<file path="src/rtl/prompt_sequencer.sv">
// Reaction-game round controller: LFSR target pick, timed response window, gap, scoring.
// Build option NO_REPEAT_PROMPT_EN: consecutive prompts within a game never repeat.
module prompt_sequencer #(
  parameter int          RESPONSE_CYCLES = 50000000,
  parameter int          GAP_CYCLES      = 12500000,
  parameter int          MAX_ROUNDS      = 10,
  parameter logic [15:0] DEFAULT_SEED    = 16'hACE1
) (
  input  logic        CLOCK_50,
  input  logic        resetn,
  input  logic [15:0] seed,
  input  logic        start,
  input  logic        btn_valid,
  input  logic [3:0]  btn_onehot,
  output logic [3:0]  prompt,
  output logic        prompt_active,
  output logic        hit,
  output logic        miss,
  output logic [6:0]  score,
  output logic [3:0]  round,
  output logic        game_over
);

  localparam logic [1:0] S_IDLE = 2'd0;
  localparam logic [1:0] S_SHOW = 2'd1;
  localparam logic [1:0] S_GAP  = 2'd2;
  localparam logic [1:0] S_DONE = 2'd3;

  localparam int CNT_MAX = (RESPONSE_CYCLES > GAP_CYCLES) ? RESPONSE_CYCLES : GAP_CYCLES;
  localparam int CNT_W   = (CNT_MAX > 1) ? $clog2(CNT_MAX) : 1;

  localparam logic [CNT_W-1:0] RESP_LOAD  = CNT_W'(RESPONSE_CYCLES - 1);
  localparam logic [CNT_W-1:0] GAP_LOAD   = CNT_W'(GAP_CYCLES - 1);
  localparam logic [3:0]       ROUND_LAST = 4'(MAX_ROUNDS);

  function automatic logic [6:0] sat_inc(input logic [6:0] s);
    return (s == 7'd127) ? s : s + 7'd1;
  endfunction

  function automatic logic [3:0] onehot(input logic [1:0] idx);
    return 4'b0001 << idx;
  endfunction

  logic [1:0]       state_q, state_d;
  logic [CNT_W-1:0] cnt_q, cnt_d;
  logic [15:0]      lfsr_q, lfsr_d;
  logic [3:0]       prompt_q, prompt_d;
  logic             active_q, active_d;
  logic             hit_q, hit_d;
  logic             miss_q, miss_d;
  logic [6:0]       score_q, score_d;
  logic [3:0]       round_q, round_d;
  logic             over_q, over_d;
  logic [3:0]       round_inc;
  logic [1:0]       idx_first;
  logic [1:0]       idx_next;

`ifdef NO_REPEAT_PROMPT_EN
  logic [1:0] prev_idx_q, prev_idx_d;
  // A repeat of the previous round's target is bumped to the neighbouring button.
  assign idx_next = (lfsr_q[1:0] == prev_idx_q) ? lfsr_q[1:0] + 2'd1 : lfsr_q[1:0];
`else
  assign idx_next = lfsr_q[1:0];
`endif

  assign idx_first = lfsr_q[1:0];
  assign round_inc = round_q + 4'd1;

  always_comb begin
    state_d  = state_q;
    cnt_d    = cnt_q;
    lfsr_d   = {lfsr_q[14:0], lfsr_q[15] ^ lfsr_q[13] ^ lfsr_q[12] ^ lfsr_q[10]};
    prompt_d = prompt_q;
    active_d = active_q;
    hit_d    = 1'b0;
    miss_d   = 1'b0;
    score_d  = score_q;
    round_d  = round_q;
    over_d   = over_q;
`ifdef NO_REPEAT_PROMPT_EN
    prev_idx_d = prev_idx_q;
`endif
    case (state_q)
      S_IDLE, S_DONE: begin
        if (start) begin
          state_d  = S_SHOW;
          cnt_d    = RESP_LOAD;
          prompt_d = onehot(idx_first);
          active_d = 1'b1;
          score_d  = 7'd0;
          round_d  = 4'd0;
          over_d   = 1'b0;
`ifdef NO_REPEAT_PROMPT_EN
          prev_idx_d = idx_first;
`endif
        end
      end
      S_SHOW: begin
        // A press on the final window cycle is judged; the timeout loses.
        if (btn_valid || (cnt_q == '0)) begin
          if (btn_valid && (btn_onehot == prompt_q)) begin
            hit_d   = 1'b1;
            score_d = sat_inc(score_q);
          end else begin
            miss_d  = 1'b1;
          end
          state_d  = S_GAP;
          cnt_d    = GAP_LOAD;
          prompt_d = 4'd0;
          active_d = 1'b0;
        end else begin
          cnt_d = cnt_q - CNT_W'(1);
        end
      end
      S_GAP: begin
        if (cnt_q == '0) begin
          round_d = round_inc;
          if (round_inc == ROUND_LAST) begin
            state_d = S_DONE;
            over_d  = 1'b1;
          end else begin
            state_d  = S_SHOW;
            cnt_d    = RESP_LOAD;
            prompt_d = onehot(idx_next);
            active_d = 1'b1;
`ifdef NO_REPEAT_PROMPT_EN
            prev_idx_d = idx_next;
`endif
          end
        end else begin
          cnt_d = cnt_q - CNT_W'(1);
        end
      end
      default: state_d = S_IDLE;
    endcase
  end

  always_ff @(posedge CLOCK_50) begin
    if (!resetn) begin
      state_q  <= S_IDLE;
      cnt_q    <= '0;
      lfsr_q   <= (seed == 16'd0) ? DEFAULT_SEED : seed;
      prompt_q <= 4'd0;
      active_q <= 1'b0;
      hit_q    <= 1'b0;
      miss_q   <= 1'b0;
      score_q  <= 7'd0;
      round_q  <= 4'd0;
      over_q   <= 1'b0;
`ifdef NO_REPEAT_PROMPT_EN
      prev_idx_q <= 2'd0;
`endif
    end else begin
      state_q  <= state_d;
      cnt_q    <= cnt_d;
      lfsr_q   <= lfsr_d;
      prompt_q <= prompt_d;
      active_q <= active_d;
      hit_q    <= hit_d;
      miss_q   <= miss_d;
      score_q  <= score_d;
      round_q  <= round_d;
      over_q   <= over_d;
`ifdef NO_REPEAT_PROMPT_EN
      prev_idx_q <= prev_idx_d;
`endif
    end
  end

  assign prompt        = prompt_q;
  assign prompt_active = active_q;
  assign hit           = hit_q;
  assign miss          = miss_q;
  assign score         = score_q;
  assign round         = round_q;
  assign game_over     = over_q;

endmodule

</file>
<file path="config.mk">
export PLATFORM = asap7
export DESIGN_NAME = prompt_sequencer
export DESIGN_NICKNAME = d
export VERILOG_FILES = /design/src/rtl/prompt_sequencer.sv
export SDC_FILE = /design/constraint.sdc
export NUM_CORES = 1
export LEC_CHECK = 0
export ABC_AREA = 1
export BUFFER_PORTS_ARGS = -buffer_cell BUFx2_ASAP7_75t_R
export CAP_MARGIN = 5
export CORE_ASPECT_RATIO = 2
export CORE_UTILIZATION = 35
export CORNER = BC
export CTS_CLUSTER_SIZE = 25
export DETAILED_ROUTE_END_ITERATION = 10
export SETUP_SLACK_MARGIN = 15.0
export SLEW_MARGIN = 20
export SYNTH_ARGS = -nofsm -noshare
export SYNTH_HDL_FRONTEND = slang
export SYNTH_SLANG_ARGS = --single-unit
export TNS_END_PERCENT = 10
</file>
<file path="constraint.sdc">
# times in ps, capacitances in fF
create_clock -name CLOCK_50 -period 290 [get_ports CLOCK_50]
set_input_delay 14.5 -clock CLOCK_50 [delete_from_list [all_inputs] [get_ports CLOCK_50]]
set_output_delay 14.5 -clock CLOCK_50 [all_outputs]
set_load 2 [all_outputs]
</file>
; ---- After elaboration in Yosys (flattened, before gate mapping)
; Cells that the tools add are included.
[op_classes]
add_sub_neg = 3
n_mul = 0
div_mod_pow = 0
order_cmp = 0
n_eq_ne = 14
n_shift = 1
n_mux = 36
n_bitwise = 3
n_reduce_logical = 15
[ops]
columns = operator, count
row1 = $mux W26, 4
row2 = $pmux W26 S3, 1
row3 = $mux W16, 2
row4 = $mux W7, 4
row5 = $logic_not A26 Y1, 1
row6 = $sub A26 B1 Y26 const B, 1
row7 = $mux W4, 6
row8 = $logic_not A16 Y1, 1
row9 = $ne A2 B2 Y1 const B, 7
row10 = $pmux W7 S2, 1
row11 = $pmux W4 S3, 1
row12 = $mux W1, 9
row13 = $reduce_and A3 Y1, 3
row14 = $mux W2, 4
row15 = $pmux W4 S2, 1
row16 = $reduce_and A4 Y1, 2
row17 = $add A7 B1 Y7 const B, 1
row18 = $eq A7 B7 Y1 const B, 1
row19 = $pmux W2 S3, 1
row20 = $reduce_and A5 Y1, 1
row21 = $add A4 B1 Y4 const B, 1
row22 = $eq A2 B2 Y1 const B, 2
row23 = $eq A4 B4 Y1, 1
row24 = $eq A4 B4 Y1 const B, 1
row25 = other kinds (12), 15
[word_totals]
reg_bits = 63
latch_bits = 0
ramBits = 0
rom_bits = 0
in_bits = 24
output_inout_bits = 19
word_cells = 82
n_memories = 0

; ---- Depth between registers and ports, before layout
; Gate-level depths: netlist (run 1).
[logic_depth]
ltp_word = 5
mapped_depth = 11
ltp_nobuf = 11

; ---- Worst setup path after synthesis (run 1)
; OpenSTA, ideal clock, no wires.
[synth_path]
path_kind = flip-flop to flip-flop
startpoint = register cnt_q[1]
endpoint = register cnt_q[24]
setup_time_ps = 15.1
arrival_time_ps = 213.5
slack_ps = 61.4
stages_incl_launch_ff = 11
synth_period_minus_slack_ps = 228.6
path_cell_list = DFFHQNx1 NAND2x2 NOR2x2 NAND2x2 NOR2x2 NAND2x2 NAND2x2 OAI21x1 BUFx6f AO21x1 AND2x2
[synth_between]
elab_chain_len = 4
elab_cells_between_ends = 8
classes_between = add/sub: 1 / eq/ne: 1 / mux: 3 / reduce/logical: 3
[synth_rtl]
columns = item, line_no
row1 = from (decl), 45  ; logic [CNT_W-1:0] cnt_q, cnt_d;
row2 = from (signal assigned), 155  ; cnt_q <= cnt_d;
row3 = branches (longest 4 deep; another with $sub A26 B1 Y26), --
; Parallel ways; which one is timed is not known.
; A chain may end at the register's enable or synchronous reset.

; ---- Worst setup path in the final report (run 1)
[layout_path]
startpoint = register cnt_q[1]
endpoint = register cnt_q[9]
; The elaborated chain is that of the path after synthesis.

==> results of run 1 <==
[worst paths after layout]
kind                      start         to  slack, ps  depth (start not counted)
setup / recovery       cnt_q[1]   cnt_q[9]         35                         10
hold / removal    btn_onehot[2]        hit          3                          4
setup reg to reg       cnt_q[1]   cnt_q[9]         35                         10
hold reg to reg       lfsr_q[5]  lfsr_q[6]         34                          1
[kinds of logic (layout without fill, tap and decap cells)]
group | count (synthesis) | in the layout
DFF | 63 | 63
and+or+nand+nor | 153 | 153
buffers and inverters | 70 | 154
xor gates and xnor gates | 24 | 24
AOI/OAI and AO/OA | 113 | 113
[cell type report]
cell class              instances  area [um2]  share of cell area (%)
clock buffers                  16        2.96                    4.51
inverters                      54        2.43                    3.71
multi-input cells             290        31.8                    48.5
flip-flops and latches         63        18.4                    28.0
well taps                     128        3.73                    5.69
repair buffers                 84        6.31                    9.62
[metrics by stage]
step / utilization [%] / hold slack [ps] / setup WS (ps) / instance area (um2) / power [W]
floorplan: - / 16.9 / 61.4 / 53.9 / 0.00128
global placement: 39.8 / 30.2 / 36.5 / 60.2 / 0.00136
detailed placement: 39.8 / 30.4 / 33.7 / 60.2 / 0.00137
CTS: 43.4 / 1.24 / 36.6 / 65.6 / 0.00179
global route: 43.4 / 0.935 / 25.0 / 65.6 / 0.00184
finish: 43.4 / 3.06 / 35.0 / 65.6 / 0.00178
[state kept, by name, indices dropped and copies added, names as in the netlist]
| signal | count |
|---|---|
| miss | 1 |
| hit | 1 |
| cnt_q | 26 |
| lfsr_q | 16 |
| score | 7 |
| prompt_active | 1 |
| prompt | 4 |
| game_over | 1 |
| state_q | 2 |
| round | 4 |
[power by group through the flow]
stage	clock network, W	logic (W)	registers [W]
floorplan	0	0.000741	0.000538
global placement	0	0.000816	0.000546
CTS	0.000415	0.000836	0.000536
finish	0.000411	0.000830	0.000535
global route	0.000425	0.000872	0.000542
detailed placement	0	0.000823	0.000548
[routing by layer]
layer	vias to the layer above	wire length, um	global-route usage (%)
M1	1544	-	-
M2	2013	349	12.0
M3	116	630	15.8
M4	41	50	1.70
M5	0	59	3.34
M6	0	0	0
M7	-	0	0
[placed cells by master, fill, tap and decap left out, drive strengths merged]
master / count
NAND3: 13
NOR3: 1
OR5: 2
AOI211: 1
OA21: 6
OR2: 1
AND2: 11
INV: 54
AO21: 33
DFFHQN: 63
AND3: 14
BUF: 100
OAI21: 23
OR4: 7
AOI21: 40
XOR2: 16
NAND2: 49
NOR2: 49
AOI221: 1
XNOR2: 8
OR3: 1
AOI22: 9
AND4: 5
[repair_timing]
action	in CTS	in global routing
hold buffers	33	0
endpoints found under the hold margin	23	0
setup buffers	0	0
[tightest hold or removal path: cells and delay by family]
| kind | cells | cell delay [ps] |
|---|---|---|
| XOR/XNOR | 1 | 16 |
| buffers and inverters | 1 | 10 |
| AND/OR/NAND/NOR | 2 | 21 |
==> metrics, run 1 <==
status=complete, no violations; DRT antenna net count=0; area of the core=about 150 um2; fmax=slightly below 4000 MHz; Sw Share=41.1%; Post-Layout Cell Count=about 640; Power Internal=0.00105 W; Area growth syn-to-layout=21.6%; Tmin final=around 250 ps; post-CTS sizing=0; Yosys cell types=30; CTS tree=done; first-pass GRT wire length=1790 um; Num Clock Sinks=63; count leader, synth=DFFHQNx1; worst relative slew slack=68.9%; RSZ-0062 raised after global routing=no; startpoint class of the critical path=register; CP most frequent cell=NAND2x2; Setup TNS=0 ps; Logic pwr share=between 40% and 50%; Crit path buffers/inverters=1; GR Util All Layers=6.85%; Placed Instances=586; Die X=approximately 11 um; Avg Cell Area, Syn=0.128 um2; Inserted Clock Buffers=9; Pre-Repair DR Iteration Count=2; Synth async-reset ratio=0%; layout cell share with drive strength beyond 1=31.2%; Final setup viols=0; DIE AREA=211 um2; wire per inst=1.71 um; CTS max path bufs=2; detailed-route via count=3,714; Initial Utilization=35.7%; Yosys top cell by area=DFFHQNx1; max incr delay on CP=50 ps; period utilization=87.9%; num ports=between 40 and 50; top post-synthesis cells by area=DFFHQNx1 34%, AOI21x1 8.6%, NOR2x1 7.5%; sequential fraction of the synthesis area=34.1%; crit-path leading delay family=simple AND/OR/NAND/NOR gates; Final nets=526; H-tree levels=3; max cap viols=0; post-DP HPWL=about 830 um; Data arrival, critical path=293 ps; Compound-Gate Fraction of Synth Area=about 23%; XOR/XNOR Fraction of Synth Area=under 10%; adder-cell share of the synthesized area=0%; Worst-Margin Slew=99.5 ps; synth warn=1; clock share of power=23.2%; post-DR vias/cell=5.85; Post-Syn Instances=~420; Clk Latency, worst-skew pair=47 ps; Diodes inserted=0; Worst Path Required=328 ps; detailed router's first-iteration violation count=29; top cells by count, synth=63 x DFFHQNx1, 51 x INVx1, 46 x NOR2x1, 40 x AOI21x1, 40 x NAND2x1; fillcell total=748; Crit Path Category=reg2reg; worst-path cell chain=NAND2x2 > NOR2x2 > NAND2x2 > NOR2x2 > NAND2x2 > OAI21x1 > BUFx3 > NOR2x1 > XOR2x2 > NOR2x1; largest net degree at the start of global routing=29; syn_nets=447; Sequential Power Share=30.1%; Synth Flop Type=DFFHQNx1; Placer Congestion=approximately 0.53; Clock transition at path regs=17 ps; chip height=approximately 20 um; final hold vios=0; Clock Tree Root=BUFx4; fin. max-slew vios=0; PwrDens=about 27,000 nW/um2; Yosys top cell area share=34.1%; grt total ovfl=0; critical path peak fanout=28; FP Rows=between 60 and 70; Port Buffers=42; Leak Pwr=just under 40 nW; vias in the first global route=between 3k and 4k; remaining routing DRC violations=0; main combinational cell family by area after synthesis=simple AND/OR/NAND/NOR gates; Clock Skews=2.63 ps; Crit-path slowest cell=DFFHQNx1; simple-gate share of the synthesized area=28.5%; Hold Crit Class=in2reg; number of synthesized register bits=63; switching pwr=0.000730 W; Worst VDD drop=0.00551 V; nature of the critical path endpoint=register; total routed wirelength=around 1100 um; Post-Syn Area=53.9 um2
(Power assumes the default switching activity.)
==> run 2: changes to the inputs <==
Settings changed: CELL_PAD_IN_SITES_DETAIL_PLACEMENT from default to 0, CELL_PAD_IN_SITES_GLOBAL_PLACEMENT from default to 1, PLACE_DENSITY_LB_ADDON from default to 0.1.
==> run 2 against run 1 <==
Against the previous run: core utilization down 0.28 points; sequential share of layout area increased by 0.18 points; maximum frequency up 3.3%; combinational power up 0.6%; design area down 0.64%; wire length rose by 5.5%; critical endpoint is now cnt_q[0]; hold slack worse by 0.80 ps; largest power group unchanged; clock skew rose by 0.16 ps; register-to-register slack improved by 8 ps.
==> metrics, run 2 (synthesis gave the netlist of run 1 again) <==
status=complete, no violations; first-pass GRT wire length=1800 um (+0.28%); total routed wirelength=1150 um (+5.5%); num ports=43 (unchanged); grt total ovfl=0 (unchanged); DIE AREA=211 um2 (unchanged); Initial Utilization=35.7% (unchanged); post-DR vias/cell=5.81 (-0.67%); period utilization=85.1% (-2.8 points); H-tree levels=3 (unchanged); Worst VDD drop=0.00614 V (+11%); Area growth syn-to-layout=20.8%; Die X=10.8 um (unchanged); Worst-Margin Slew=93.5 ps (-5.92 ps); footprint of the multi-input gates=31.8 um2 (unchanged); CTS tree=done; worst relative slew slack=70.8% (+1.9 points); area of the core=151 um2 (unchanged); fin. max-slew vios=0 (unchanged); detailed router's first-iteration violation count=24 (-17%); Data arrival, critical path=282 ps (-11 ps); Diodes inserted=0 (unchanged); Tmin final=247 ps (-8.10 ps); Hold Crit Class=in2reg; clock share of power=20.5% (-2.7 points); Power Internal=0.000987 W (-5.7%); Final nets=526 (unchanged); PwrDens=26,500 nW/um2 (-2.3%); worst-path cell chain=NAND2x1 > NOR2x1 > NAND2x1 > INVx1 > NAND2x1 > OAI21x1 > OAI21x1 > BUFx3 > AO21x1 > AOI21x1; Pre-Repair DR Iteration Count=3 (+1); GR Util All Layers=7.03% (+0.17 points); Crit-path slowest cell=DFFHQNx1; Leak Pwr=38.7 nW (-1.2%); fmax=4050 MHz (+3.3%); commonest non-fill, non-tap cells in the layout=76 x BUFx2, 63 x DFFHQNx1, 50 x INVx1; Port Buffers=42 (unchanged); nature of the critical path endpoint=register; startpoint class of the critical path=register; commonest non-fill, non-tap cell in the layout=BUFx2; Num Clock Sinks=63 (unchanged); flop-to-flop setup slack=43 ps (+8 ps); RSZ-0062 raised after global routing=no; chip height=19.6 um (unchanged); switching pwr=0.000737 W (+0.98%); Inserted Clock Buffers=9 (unchanged); Setup TNS=0 ps (unchanged); Most flops, register=cnt_q; FP Rows=64 (unchanged); vias in the first global route=3,850 (+2.4%); fillcell total=800 (+7.0%); Clock Tree Root=BUFx4; Clock transition at path regs=16 ps (about the same); wire per inst=1.81 um (+5.5%); largest net degree at the start of global routing=29 (unchanged); max cap viols=0 (unchanged); Clk Latency, worst-skew pair=47 ps (about the same); Final setup viols=0 (unchanged); remaining routing DRC violations=0 (unchanged); max incr delay on CP=53 ps (+2 ps); CP most frequent cell=NAND2x1; Worst Path Required=325 ps (-3 ps); max reg flops=26 (unchanged); Logic pwr share=48.5% (+1.8 points); critical path peak fanout=15 (-46%); DRT antenna net count=0 (unchanged); CTS max path bufs=2 (unchanged); hold slack=2.26 ps (-0.799 ps); Sw Share=42.8% (+1.7 points); Crit path buffers/inverters=2 (+1); crit-path leading delay family=compound AO/OA/AOI/OAI gates; final hold vios=0 (unchanged); Sequential Power Share=31.1% (+1.0 points); detailed-route via count=3,689 (-0.67%); layout cell share with drive strength beyond 1=31.2% (unchanged); Clock Skews=2.79 ps (+0.158 ps); post-CTS sizing=0 (unchanged); Seq. cell area=18.4 um2 (unchanged); post-DP HPWL=871 um (+4.4%); Crit Path Category=reg2reg; Placer Congestion=0.541 (+1.2%)
run 2: cell types whose count changed in the layout (fill, tap and decap cells not counted), sizes merged:
cell / before / now
INV: 54 / 56
BUF: 100 / 98
run 2: tightest hold or removal path: stages:
cell and delay (ps):
BUFx2 11, XNOR2x2 16, NOR2x1 7, AND4x1 13
run 2: area by class of cell:
class	instances	area share (%)
clock buffer	14	3.58
timing repair buffer	84	9.78
clock inverter	2	0.224
inverter	54	3.74
multi-input combinational	290	48.8
tap	128	5.73
sequential	63	28.2
run 2: what timing repair did:
item / 4_1_cts / 5_1_grt
hold endpoints to repair: 21 / 0
hold buffers: 33 / 0
setup buffers: 0 / 0
run 2: worst paths after layout:
check                startpoint   endpoint  cells after the start
hold reg to reg       lfsr_q[6]  lfsr_q[7]                      1
setup / recovery      cnt_q[14]   cnt_q[0]                     10
setup reg to reg      cnt_q[14]   cnt_q[0]                     10
hold / removal    btn_onehot[3]        hit                      4
run 2: stage by stage:
step | util (%) | power [W] | std cells | worst slack [ps] | instance area, um2
floorplan | - | 0.00128 | 423 | 61.4 | 53.9
global placement | 39.9 | 0.00138 | 586 | 44.3 | 60.3
detailed placement | 39.9 | 0.00138 | 586 | 41.5 | 60.3
CTS | 43.1 | 0.00174 | 635 | 44.3 | 65.2
global route | 43.1 | 0.00178 | 635 | 32.5 | 65.2
finish | 43.1 | 0.00172 | 635 | 43.1 | 65.2
run 2: power by group through the flow:
| stage | combinational (W) | clock, W | sequential, W |
|---|---|---|---|
| 2_1_floorplan | 0.000741 | 0 | 0.000538 |
| 3_3_place_gp | 0.000830 | 0 | 0.000549 |
| 3_5_place_dp | 0.000833 | 0 | 0.000549 |
| 4_1_cts | 0.000845 | 0.000358 | 0.000537 |
| 5_1_grt | 0.000876 | 0.000366 | 0.000541 |
| 6_report | 0.000835 | 0.000353 | 0.000536 |
run 2: metal layers:
| metal | up-vias | part of all wire (%) | wire [um] | GRT usage, % |
|---|---|---|---|---|
| M7 | - | 0 | 0 | 0 |
| M2 | 2013 | 32 | 362 | 10.9 |
| M6 | 0 | 0 | 0 | 0 |
| M1 | 1544 | - | - | - |
| M5 | 0 | 4.4 | 51 | 2.85 |
| M3 | 91 | 61 | 699 | 17.7 |
| M4 | 41 | 3.1 | 36 | 1.89 |
==> run 3: changes to the inputs <==
Settings changed: CORE_UTILIZATION 35 to 47.
==> run 3 against run 2 <==
Against the previous run: maximum frequency is 0.24% higher; clock skew grew 0.89 ps; wire length decreased by 10%; sequential power about the same; highest routed layer unchanged; critical path depth decreased by 1; design area fell by 0.56%; sequential cell count unchanged; first-iteration DRC count rose by 110%; worst setup slack improved by 0.59 ps; count of clock-buffer cells in the layout stayed put; sequential share of layout area grew 0.16 points; global-route usage up 1.2 points.
==> metrics, run 3 (synthesis gave the netlist of run 1 again) <==
status=complete, no violations; Inserted Clock Buffers=9 (unchanged); Clk Latency, worst-skew pair=47 ps (about the same); Worst VDD drop=0.00739 V (+20%); first-pass GRT wire length=1680 um (-6.7%); Setup TNS=0 ps (unchanged); Crit Path Category=reg2reg; total routed wirelength=1030 um (-10%); Pre-Repair DR Iteration Count=2 (-1); Initial Utilization=48.4% (+13 points); fillcell total=626 (-22%); postcts setup bufs=0 (unchanged); DIE AREA=164 um2 (-22%); RSZ-0062 raised after global routing=no; detailed-route via count=3,657 (-0.87%); remaining routing DRC violations=0 (unchanged); nature of the critical path endpoint=register; PwrDens=26,900 nW/um2 (+1.6%); startpoint class of the critical path=register; layout cell share with drive strength beyond 1=30.6% (-0.55 points); worst relative slew slack=71.2% (+0.40 points); Num Clock Sinks=63 (unchanged); Clock Skews=3.68 ps (+0.887 ps); chip height=17.2 um (-12%); post-DR vias/cell=5.97 (+2.7%); final hold vios=0 (unchanged); Die X=9.58 um (-11%); critical path peak fanout=11 (-4); Most flops, register=cnt_q; Area growth syn-to-layout=20.1%; num ports=43 (unchanged); post-DP HPWL=780 um (-10%); DRT antenna net count=0 (unchanged); Diodes inserted=0 (unchanged); CTS tree=done; Tmin final=246 ps (-0.595 ps); Hold Crit Class=in2reg; largest net degree at the start of global routing=36 (+24%); Worst Path Required=325 ps (about the same); wire per inst=1.68 um (-7.0%); commonest non-fill, non-tap cell in the layout=BUFx2; H-tree levels=3 (unchanged); vias in the first global route=3,702 (-3.8%); footprint of the multi-input gates=31.8 um2 (unchanged); FP Rows=55 (-14%); fin. max-slew vios=0 (unchanged); max reg flops=26 (unchanged); grt total ovfl=0 (unchanged); Power, Total=0.00174 W (+1.1%); Final setup viols=0 (unchanged); CTS max path bufs=2 (unchanged); area of the core=111 um2 (-26%); Leak Pwr=38.8 nW (+0.23%); fmax=4060 MHz (+0.24%); post-layout util=58.1% (+15 points); Clock Tree Root=BUFx4; Placer Congestion=0.549 (+1.5%); max cap viols=0 (unchanged); commonest non-fill, non-tap cells in the layout=74 x BUFx2, 63 x DFFHQNx1, 50 x INVx1; Final nets=522 (-0.76%); period utilization=84.9% (-0.21 points); Port Buffers=42 (unchanged); Seq. cell area=18.4 um2 (unchanged); Worst-Margin Slew=92.3 ps (-1.28 ps); detailed router's first-iteration violation count=50 (+110%); post-CTS sizing=0 (unchanged); GR Util All Layers=8.19% (+1.2 points); Data arrival, critical path=282 ps (about the same); Clock transition at path regs=18 ps (+2 ps)
==> run 3: changes by cell type in the layout (fill, tap and decap cells not counted) <==
cell          change
BUFx3             -4
BUFx2             -2
INVx3             -2
BUFx12            +1
BUFx6f            +1
CKINVDCx5p33      +1
INVx5             +1
==> run 3: critical path, stage by stage (launching register included) <==
cell	delay (ps)
DFFHQNx1	50
NAND2x2	20
NOR2x2	18
NAND2x2	16
NOR2x2	17
NAND2x2	17
OAI21x1	12
INVx1	45
OAI21x1	23
AOI21x1	12
==> run 3: power breakdown <==
part	leakage [nW]	total, W	internal, W	switching, W
Combinational	26.3	0.000831	0.000313	0.000518
Clock	2.46	0.000377	0.000241	0.000136
Sequential	10.0	0.000534	0.000453	0.0000815
Total	38.8	0.00174	0.00101	0.000736
==> run 3: stage by stage <==
step,instance area [um2],cells,hold WS (ps),worst slack (ps)
after global placement,59.6,565,30.2,46.4
after global routing,64.8,613,0.645,34.3
final,64.8,613,2.71,43.7
after detailed placement,59.6,565,30.4,42.9
after CTS,64.8,613,1.85,44.2
after floorplan,53.9,423,16.9,61.4
==> run 3: what timing repair did <==
action	CTS	global route
endpoints found under the hold margin	18	0
setup endpoints to repair	0	0
hold buffers	32	0
==> run 3: path summary, 6_finish.rpt <==
check | startpoint | end | slack, ps | cells after the start
hold / removal | seed[0] | lfsr_q[0] | 3 | 5
setup / recovery | cnt_q[1] | cnt_q[20] | 44 | 9
hold reg to reg | lfsr_q[6] | lfsr_q[7] | 34 | 1
setup reg to reg | cnt_q[1] | cnt_q[20] | 44 | 9
==> run 3: routing by layer <==
metal | global-route usage [%] | wire length (um)
M7 | 0 | 0
M6 | 0 | 0
M5 | 3.33 | 45
M4 | 1.96 | 40
M3 | 19.2 | 606
M2 | 14.6 | 339
==> run 3: cell type report <==
type | count | share of cell area, %
clock buffers | 14 | 3.85
clock inverters | 2 | 0.652
inverters | 54 | 3.76
multi-input cells | 290 | 49.0
flip-flops and latches | 63 | 28.3
well taps | 110 | 4.95
repair buffers | 80 | 9.40
